**config.mk**
```make
export PLATFORM = ihp-sg13g2
export DESIGN_NAME = boundary_scan_register
export DESIGN_NICKNAME = d
export VERILOG_FILES = /design/src/rtl/boundary_scan_register.sv
export SDC_FILE = /design/constraint.sdc
export NUM_CORES = 1
export LEC_CHECK = 0
export BUFFER_PORTS_ARGS = -buffer_cell sg13g2_buf_1
export CELL_PAD_IN_SITES_DETAIL_PLACEMENT = 1
export CELL_PAD_IN_SITES_GLOBAL_PLACEMENT = 1
export CORE_MARGIN = 24
export CORE_UTILIZATION = 42
export CTS_CLUSTER_DIAMETER = 60
export DETAILED_ROUTE_END_ITERATION = 7
export PLACE_DENSITY_LB_ADDON = 0.1
export SLEW_MARGIN = 25
export SYNTH_ARGS = -nofsm -noshare
export SYNTH_HDL_FRONTEND = slang
export SYNTH_SLANG_ARGS = --single-unit
```
**constraint.sdc**
```tcl
create_clock -name TCK -period 1 [get_ports TCK]
set_clock_uncertainty 0.15 [all_clocks]
set_input_delay 0.05 -clock TCK [delete_from_list [all_inputs] [get_ports TCK]]
set_output_delay 0.05 -clock TCK [all_outputs]
set_load 0.03 [all_outputs]
```
**src/rtl/boundary_scan_register.sv**
```systemverilog
// Boundary-scan data register: WIDTH capture/shift/update cells chained TDI -> cell[WIDTH-1] -> cell[0] -> TDO.
// Strobes are single-TCK synchronous enables from the TAP controller. Pins are muxed between functional and update values.
module boundary_scan_register #(
  parameter int unsigned              WIDTH      = 8,
  parameter logic [WIDTH-1:0]         SAFE_VALUE = {WIDTH{1'b0}},
  parameter int unsigned              CNT_W      = $clog2(WIDTH + 1)
) (
  input  logic             TCK,
  input  logic             TRST_n,
  input  logic             TDI,
  input  logic             CaptureDR,
  input  logic             ShiftDR,
  input  logic             UpdateDR,
  input  logic             Mode,
  input  logic [WIDTH-1:0] sys_pin,
  output logic [WIDTH-1:0] module_pin,
  output logic             TDO,
  output logic [CNT_W-1:0] shift_cnt
);

  localparam logic [CNT_W-1:0] CNT_FULL = CNT_W'(WIDTH);

  logic [WIDTH-1:0] shift_q, shift_d;
  logic [WIDTH-1:0] upd_q, upd_d;
  logic [CNT_W-1:0] cnt_q, cnt_d;

  // Capture outranks shift, so a held CaptureDR freezes the chain on sys_pin.
  always_comb begin
    shift_d = shift_q;
    cnt_d   = cnt_q;
    if (CaptureDR) begin
      shift_d = sys_pin;
      cnt_d   = '0;
    end else if (ShiftDR) begin
      shift_d = {TDI, shift_q[WIDTH-1:1]};
      if (cnt_q != CNT_FULL) begin
        cnt_d = cnt_q + 1'b1;
      end
    end
  end

  // Update latches the word as it stood before this edge's capture/shift.
  always_comb begin
    upd_d = upd_q;
    if (UpdateDR) begin
      upd_d = shift_q;
    end
  end

  always_ff @(posedge TCK or negedge TRST_n) begin
    if (!TRST_n) begin
      shift_q <= '0;
      upd_q   <= SAFE_VALUE;
      cnt_q   <= '0;
    end else begin
      shift_q <= shift_d;
      upd_q   <= upd_d;
      cnt_q   <= cnt_d;
    end
  end

  assign module_pin = Mode ? upd_q : sys_pin;
  assign TDO        = shift_q[0];
  assign shift_cnt  = cnt_q;

endmodule

```
=== Yosys cells after proc, flatten, opt, wreduce, memory -nomap -nowiden ===
Cells that the tools add are included.
W data, S select, Z words.

* Flip-flop bits (word level): 20
* Bits in latches: 0
* RAM bits: 0
* Memory bits (read-only): 0
* Input port bits: 15
* Output and inout bits: 13
* Word-level logic and storage cells: 14
* Memories: 0

* $add $sub $neg: 1
* Multiply operators: 0
* Div/mod/pow operators: 0
* Magnitude comparators: 0
* Equal/unequal tests: 1
* Shift-type cells: 0
* Multiplexer cells: 6
* Bitwise logic cells: 0
* Reduce and logical (&&, ||, !) cells: 3

{| class="wikitable"
|+ Operator list
! kind !! count
|-
| $mux W8 || 3
|-
| $mux W4 || 3
|-
| $add A4 B1 Y4 const B || 1
|-
| $ne A4 B4 Y1 const B || 1
|-
| $reduce_bool A2 Y1 || 2
|-
| $reduce_and A2 Y1 || 1
|}

=== Longest topological paths before layout ===
Gate-level depths: netlist (run 1).

* Depth in word-level cells: 4
* Gate-level depth with buffers: 4
* Mapped depth without buffers: 3

=== Worst setup path after synthesis (run 1) ===
No wires, ideal clock.

* Path type: register to register
* Start: register cnt_q[1], in the netlist shift_cnt[1]
* End: register cnt_q[3], in the netlist shift_cnt[3]
* Setup time: 0.122 ns
* Arrival time: 0.589 ns
* Data required time: 0.728 ns
* Slack: 0.138 ns
* Stages on the path, launching flop included: 4
* Path buffers: 0
* Period minus slack after synthesis: 0.862 ns
* Path through: dfrbpq_1 -> nand4_1 -> xnor2_1 -> nor2_1

* Cells in the longest elaborated chain, start to end: 4
* Elaborated cells between the ends (all ways): 7
* Those cells by class: add/sub: 1; eq/ne: 1; mux: 3; reduce/logical: 2

{| class="wikitable"
|+ Ends and longest elaborated chain
! item !! line !! source
|-
| start: declaration || 25 || <nowiki>logic [CNT_W-1:0] cnt_q, cnt_d;</nowiki>
|-
| start signal: assignment || 58 || <nowiki>cnt_q <= cnt_d;</nowiki>
|-
| $add A4 B1 Y4 || 37 || <nowiki>cnt_d = cnt_q + 1'b1;</nowiki>
|-
| $mux W4 || 36 || <nowiki>if (cnt_q != CNT_FULL) begin</nowiki>
|-
| $mux W4 || 34 || <nowiki>end else if (ShiftDR) begin</nowiki>
|-
| $mux W4 || 31 || <nowiki>if (CaptureDR) begin</nowiki>
|}

Parallel ways exist; a longest one is shown, timed or not. The select of a mux whose other input is x is not followed.
A chain may end at the register's enable or synchronous reset.

=== Worst setup path after layout (run 1) ===
* Start: input port sys_pin[0]
* End: output port module_pin[0]

* Cells in the longest elaborated chain, start to end: 1

{| class="wikitable"
|+ Ends and longest elaborated chain
! item !! line !! source
|-
| start: declaration || 15 || <nowiki>input logic [WIDTH-1:0] sys_pin,</nowiki>
|-
| $mux W8 || 62 || <nowiki>assign module_pin = Mode ? upd_q : sys_pin;</nowiki>
|-
| end: declaration || 16 || <nowiki>output logic [WIDTH-1:0] module_pin,</nowiki>
|}

Every way passes these cells.

==> results of run 1 <==
==> cells in the mapped netlist <==
cell	n
dfrbpq_1	20
mux2_1	16
nand2_1	9
a21oi_1	8
nor2b_1	8
o21ai_1	8
buf_2	3
nor2_1	3
buf_1	2
xnor2_1	2
xor2_1	2
buf_8	1
inv_1	1
nand3_1	1
nand4_1	1
nor3_1	1
nor4_1	1
==> layout by cell type, fill, tap and decap left out <==
cell type,instances
a21oi_1,8
dfrbpq_1,20
nand2_1,9
buf_1,29
nor3_1,1
nand3_1,1
inv_1,1
o21ai_1,8
nand4_1,1
xor2_1,2
nor2b_1,8
xnor2_1,2
dlygate4sd3_1,12
buf_2,9
buf_4,1
nor4_1,1
mux2_1,16
nor2_1,3
==> tightest hold or removal path, cell delays in order <==
cell	delay, ps
buf_1	100
nand2_1	60
xor2_1	80
nor2_1	40
==> flip-flops by register name, indices dropped and copies added (netlist names) <==
signal / cells
upd_q: 8
shift_cnt: 4
shift_q: 8
==> stage by stage <==
stage / cell area (um2) / util, %
CTS: 2180 / 56.0
floorplan: 1740 / -
global route: 2180 / 56.1
detailed placement: 1940 / 49.8
finish: 2180 / 56.1
global placement: 1940 / 49.8
==> cells by family (layout without fill, tap and decap cells) <==
family                 count (synthesis)  after routing
AND/OR/NAND/NOR                       24             24
flip-flops                            20             20
AO/OA/AOI/OAI                         16             16
multiplexers                          16             16
buffers and inverters                  7             52
XOR/XNOR                               4              4
==> area by class of cell <==
type,count,area (um2),share of cell area [%]
Clock buffer,5,45.4,2.08
Sequential cell,20,980,44.9
Multi-Input combinational cell,60,693,31.8
Inverter,1,5.44,0.250
Timing Repair Buffer,46,457,21.0
==> layer usage <==
layer	routed length, um	vias to the layer above	global-route usage, %
Metal1	-	403	-
Metal2	2090	341	10.8
Metal3	1440	8	6.58
Metal4	30	0	0
Metal5	0	-	0
==> report_power, final <==
| group | total (mW) | internal [mW] | switching (mW) |
|---|---|---|---|
| Sequential | 1.20 | 1.17 | 0.0346 |
| Combinational | 0.262 | 0.129 | 0.132 |
| Clock | 0.257 | 0.0994 | 0.158 |
==> repair_timing <==
| item | 4_1_cts | 5_1_grt |
|---|---|---|
| hold buffers | 12 | 0 |
| setup endpoints to repair | 0 | 1 |
| resized for setup | 0 | 1 |
| hold endpoints to repair | 11 | 0 |
==> how the worst min path moves through the flow <==
stage / startpoint / to / slack (ps) / cells past startpoint
2_1_floorplan: TRST_n / shift_cnt[0] / -4 / 0
3_3_place_gp: sys_pin[0] / shift_q[0] / 70 / 3
3_5_place_dp: sys_pin[3] / shift_q[3] / 80 / 3
4_1_cts: ShiftDR / shift_cnt[1] / 20 / 4
5_1_grt: ShiftDR / shift_cnt[3] / 30 / 4
6_report: ShiftDR / shift_cnt[1] / 20 / 4
==> summary.md, run 1 <==
| Metric | Value |
|---|---|
| Run status | finished clean |
| Simple-Gate Fraction of Synth Area | 11.4% |
| Slowest cell delay on critical path | 360 ps |
| Pleak | 108 nW |
| Crit path launch | sys_pin[0] |
| Pwr dens | 789 nW/um2 |
| Gr ovfl total | 0 |
| Compound-cell area share of the yosys netlist | 8.32% |
| Final cell count without fillers | 132 |
| DP Worst Slack | 153 ps |
| Final worst slack | 50.1 ps |
| Die X-Extent | 112 um |
| Final net count | 149 |
| Die area | 12600 um2 |
| Critical Path End Type | output port |
| Synthesized flop and latch total | 20 |
| Final setup violation count | 0 |
| Max FO, Critical Path | 2 |
| Antenna violations before repair | 0 |
| Worst r2r path cells | 3 |
| Critical path depth in cells | 4 |
| Syn_nets | 102 |
| Max IR drop VDD | 0.00405 V |
| Clk root buf | buf_2 |
| Worst path cell trace | dlygate4sd3_1 -> buf_1 -> mux2_1 -> buf_1 |
| Distinct cells, synth | 17 |
| First-pass GRT wire length | 5.69 mm |
| Yosys warns | 1 |
| Cells after DPL | 115 |
| Share of layout cells above drive strength 1 | 7.58% |
| Xor and xnor area share after synthesis | 3.33% |
| Synth top area share | 56.2% |
| Port Buffer Count | 27 |
| Synthesized area per cell | 20.0 um2 |
| Clock Sinks | 20 |
| Starting density of the core | 44.8% |
| H-tree levels | 2 |
| Total of max-cap violations | 0 |
| Largest family of logic cells by synthesized area | multiplexers |
| Fill cell count | 249 |
| Iter 0 DRT Violations | 45 |
| Slew @ Worst Pin | 251 ps |
| Pins over their fanout limit | 0 |
| Via-to-Cell Ratio | 5.70 |
| Setup TNS | 0 ps |
| Critical path class | primary input to output port |
| Skew-Pair Late Insertion Delay | 190 ps |
| CP top delay family | buffers and inverters |
| GRT Total Usage | 4.23% |
| CTS Buf Count | 5 |
| Worst setup path endpoint | module_pin[0] |
| Period utilization | 95.0% |
| # Taps | 0 |
| Antenna Cells | 0 |
| Buf/Inv on CP | 3 |
| Syn-to-layout area delta | 25.1% |
| IO Pins | 28 |
| Drt wl/cell | 27.0 um |
| Reg2Reg Capture Point | shift_cnt[3] |
| Fin crit period | 950 ps |
| Arrival time worst endpoint | 750 ps |
| FP Rows | 16 |
| Critical Path Start Type | primary input |
| Top cells by area, synth | dfrbpq_1 (56%), mux2_1 (17%), a21oi_1 (4.2%), nor2b_1 (4.2%), o21ai_1 (4.2%) |
| Hold Path Class | primary input to register |
| Final Max Slew Viols | 0 |
| # DRC | 0 |
| CP max-delay cell | dlygate4sd3_1 |
| Hold Violations, Final | 0 |
| Critical path required time | 800 ps |
| Post-synth top area cell | dfrbpq_1 |
| Fin Hold WS | 23.6 ps |
| R2R Setup Slk | 190 ps |
| Worst slew margin | 90.0% |
| Core Area | 3890 um2 |
| Fmax | 1.05 GHz |
| Height of the die | 112 um |
| Worst-path clk slew | 50 ps |
| Via count | 752 |
| Synth Instances | 87 |
| CTS max path bufs | 2 |
| Final ANT Viol Nets | 0 |
| Post-DP HPWL | 2.74 mm |
| Synth Cell Area | 1740 um2 |
| Power Total | 1.72 mW |
| Crit Reg-Reg Startpoint | shift_cnt[1] |
| Register area share after synthesis | 56.2% |
| Most frequent CP cell | buf_1 |
| Placer Congestion | 0.497 |
| Final wirelength | 3.56 mm |
| Largest net degree at the start of global routing | 9 |
| Drt first pass iters | 4 |
| Mux share of post-synthesis cell area | 16.6% |
| CTS tree | built |
| Vias in the first global route | 826 |
| Post-CTS Setup Bufs | 0 |
| RSZ-0062 raised after global routing | false |
Note: power is estimated with default switching activity, not from simulation.
==> run 2: changes to the inputs <==
--- a/config.mk
+++ b/config.mk
@@ -9,7 +9,7 @@
 export CELL_PAD_IN_SITES_DETAIL_PLACEMENT = 1
 export CELL_PAD_IN_SITES_GLOBAL_PLACEMENT = 1
 export CORE_MARGIN = 24
-export CORE_UTILIZATION = 42
+export CORE_UTILIZATION = 45
 export CTS_CLUSTER_DIAMETER = 60
 export DETAILED_ROUTE_END_ITERATION = 7
 export PLACE_DENSITY_LB_ADDON = 0.1
==> constraint.sdc (replaced) <==
create_clock -name TCK -period 1.1 [get_ports TCK]
set_clock_uncertainty 0.15 [all_clocks]
set_input_delay 0.055 -clock TCK [delete_from_list [all_inputs] [get_ports TCK]]
set_output_delay 0.055 -clock TCK [all_outputs]
set_load 0.03 [all_outputs]
==> summary.md, run 2 (synthesis gave the netlist of run 1 again) <==
| Metric | Value |
|---|---|
| Run status | finished clean |
| Final ANT Viol Nets | 0 |
| Critical path required time | 1020 ps |
| Metal4 Track Usage GR | 0% |
| Internal power | 1.27 mW |
| Worst slew margin | 89.3% |
| Share of layout cells above drive strength 1 | 6.06% |
| Via count | 770 |
| Clk root buf | buf_2 |
| Metal2 Use GR | 11.8% |
| Worst-path clk slew | 60 ps |
| Hold Violations, Final | 0 |
| Pleak | 83.9 nW |
| Die area | 12200 um2 |
| Final net count | 149 |
| CTS Buf Count | 5 |
| RSZ-0062 raised after global routing | false |
| Placer Congestion | 0.496 |
| Commonest non-fill, non-tap cell in the layout | buf_1 |
| Skew-Pair Late Insertion Delay | 190 ps |
| GRT Total Usage | 4.51% |
| Port Buffer Count | 27 |
| Die X-Extent | 110 um |
| Post-CTS Setup Bufs | 0 |
| Slew @ Worst Pin | 269 ps |
| Fmax | 0.966 GHz |
| Max FO, Critical Path | 2 |
| Metal3 usage | 6.83% |
| Buf/Inv on CP | 3 |
| Clock Sinks | 20 |
| Core Area | 3510 um2 |
| Via-to-Cell Ratio | 5.83 |
| CP max-delay cell | dlygate4sd3_1 |
| Iter 0 DRT Violations | 64 |
| CTS max path bufs | 2 |
| Critical Path End Type | register |
| Most frequent CP cell | dlygate4sd3_1 |
| Height of the die | 110 um |
| Clock share of power | 15.4% |
| Final Max Slew Viols | 0 |
| Sw frac | 19.5% |
| H-tree levels | 2 |
| # Taps | 0 |
| Post-DP HPWL | 2.79 mm |
| Largest net degree at the start of global routing | 9 |
| Critical Path Start Type | primary input |
| Max IR drop VDD | 0.00401 V |
| # DRC | 0 |
| Arrival time worst endpoint | 950 ps |
| Grt peak-use layer | Metal2 |
| CTS tree | built |
| Antenna violations before repair | 0 |
| Worst path cell trace | dlygate4sd3_1 -> buf_1 -> nand2_1 -> dlygate4sd3_1 -> o21ai_1 |
| Final wirelength | 3.69 mm |
| Syn-to-layout area delta | 25.1% |
| Total of max-cap violations | 0 |
| Gr ovfl total | 0 |
| Sequential power share | 69.5% |
| CP top delay family | buffers and inverters |
| Psw | 307 uW |
| Fin crit period | 1040 ps |
| Drt first pass iters | 4 |
| Power Total | 1.58 mW |
| IO Pins | 28 |
| First-pass GRT wire length | 5.92 mm |
| Fin Hold WS | 73.4 ps |
| Antenna Cells | 0 |
| Pins over their fanout limit | 0 |
| Drt wl/cell | 28.0 um |
| FP Rows | 15 |
| Period utilization | 94.1% |
| Combinational share of power | 15.1% |
| Vias in the first global route | 858 |
| Final setup violation count | 0 |
| Critical path class | primary input to register |
| Slowest cell delay on critical path | 380 ps |
| Hold Path Class | primary input to register |
| Setup TNS | 0 ps |
| Starting density of the core | 49.7% |
| Most frequent cells in the layout | buf_1 (30), dfrbpq_1 (20), mux2_1 (16), dlygate4sd3_1 (13), nand2_1 (9) |
| Pwr dens | 722 nW/um2 |
run 2: cell count changes in the layout (fill, tap and decap cells not counted), sizes merged:
cell         change
buf              -1
dlygate4sd3      +1
run 2: final cells by class:
cell class	instances	area, um2
flip-flops and latches	20	980
clock buffers	5	45.4
inverters	1	5.44
repair buffers	46	457
fillers	223	1330
multi-input cells	60	693
run 2: final timing paths:
check / from / end / slack [ps] / depth (start not counted)
worst min-delay path: CaptureDR / shift_q[2] / 70 / 4
worst min register to register: upd_q[3] / upd_q[3] / 180 / 1
worst max-delay path: sys_pin[3] / shift_q[3] / 60 / 5
min in group asynchronous: TRST_n / upd_q[5] / 360 / 2
worst max register to register: shift_cnt[0] / shift_cnt[3] / 290 / 3
max in group asynchronous: TRST_n / upd_q[3] / 240 / 3
run 2: worst register-to-register path: stages (launching register included):
cell	delay [ps]
dfrbpq_1	250
nand4_1	130
xnor2_1	120
nor2_1	50
run 2: timing repair:
action / in CTS / in global routing
hold endpoints to repair: 14 / 0
gates resized for setup: 0 / 1
endpoints found under the setup margin: 0 / 1
hold buffers: 13 / 0
run 2: metrics by stage:
step	util (%)	instance area [um2]	setup WS, ps	std cells
final	62.1	2180	64.4	132
after global routing	62.1	2180	14.8	132
after global placement	54.7	1920	250	114
after CTS	62.1	2180	57.1	132
after detailed placement	54.7	1920	221	114
after floorplan	-	1740	238	87
run 2: power groups by stage:
stage / registers, mW / clock network, mW / logic [mW]
6_report: 1.09 / 0.243 / 0.237
2_1_floorplan: 1.11 / 0 / 0.139
4_1_cts: 1.09 / 0.251 / 0.241
3_5_place_dp: 1.11 / 0 / 0.212
5_1_grt: 1.10 / 0.280 / 0.260
3_3_place_gp: 1.11 / 0 / 0.205
run 2: per-layer routing:
layer | routed length (um) | share of wire [%] | vias to the layer above
Metal1 | - | - | 406
Metal2 | 2190 | 59 | 360
Metal3 | 1490 | 40 | 4
Metal4 | 10 | 0.27 | 0
Metal5 | 0 | 0 | -
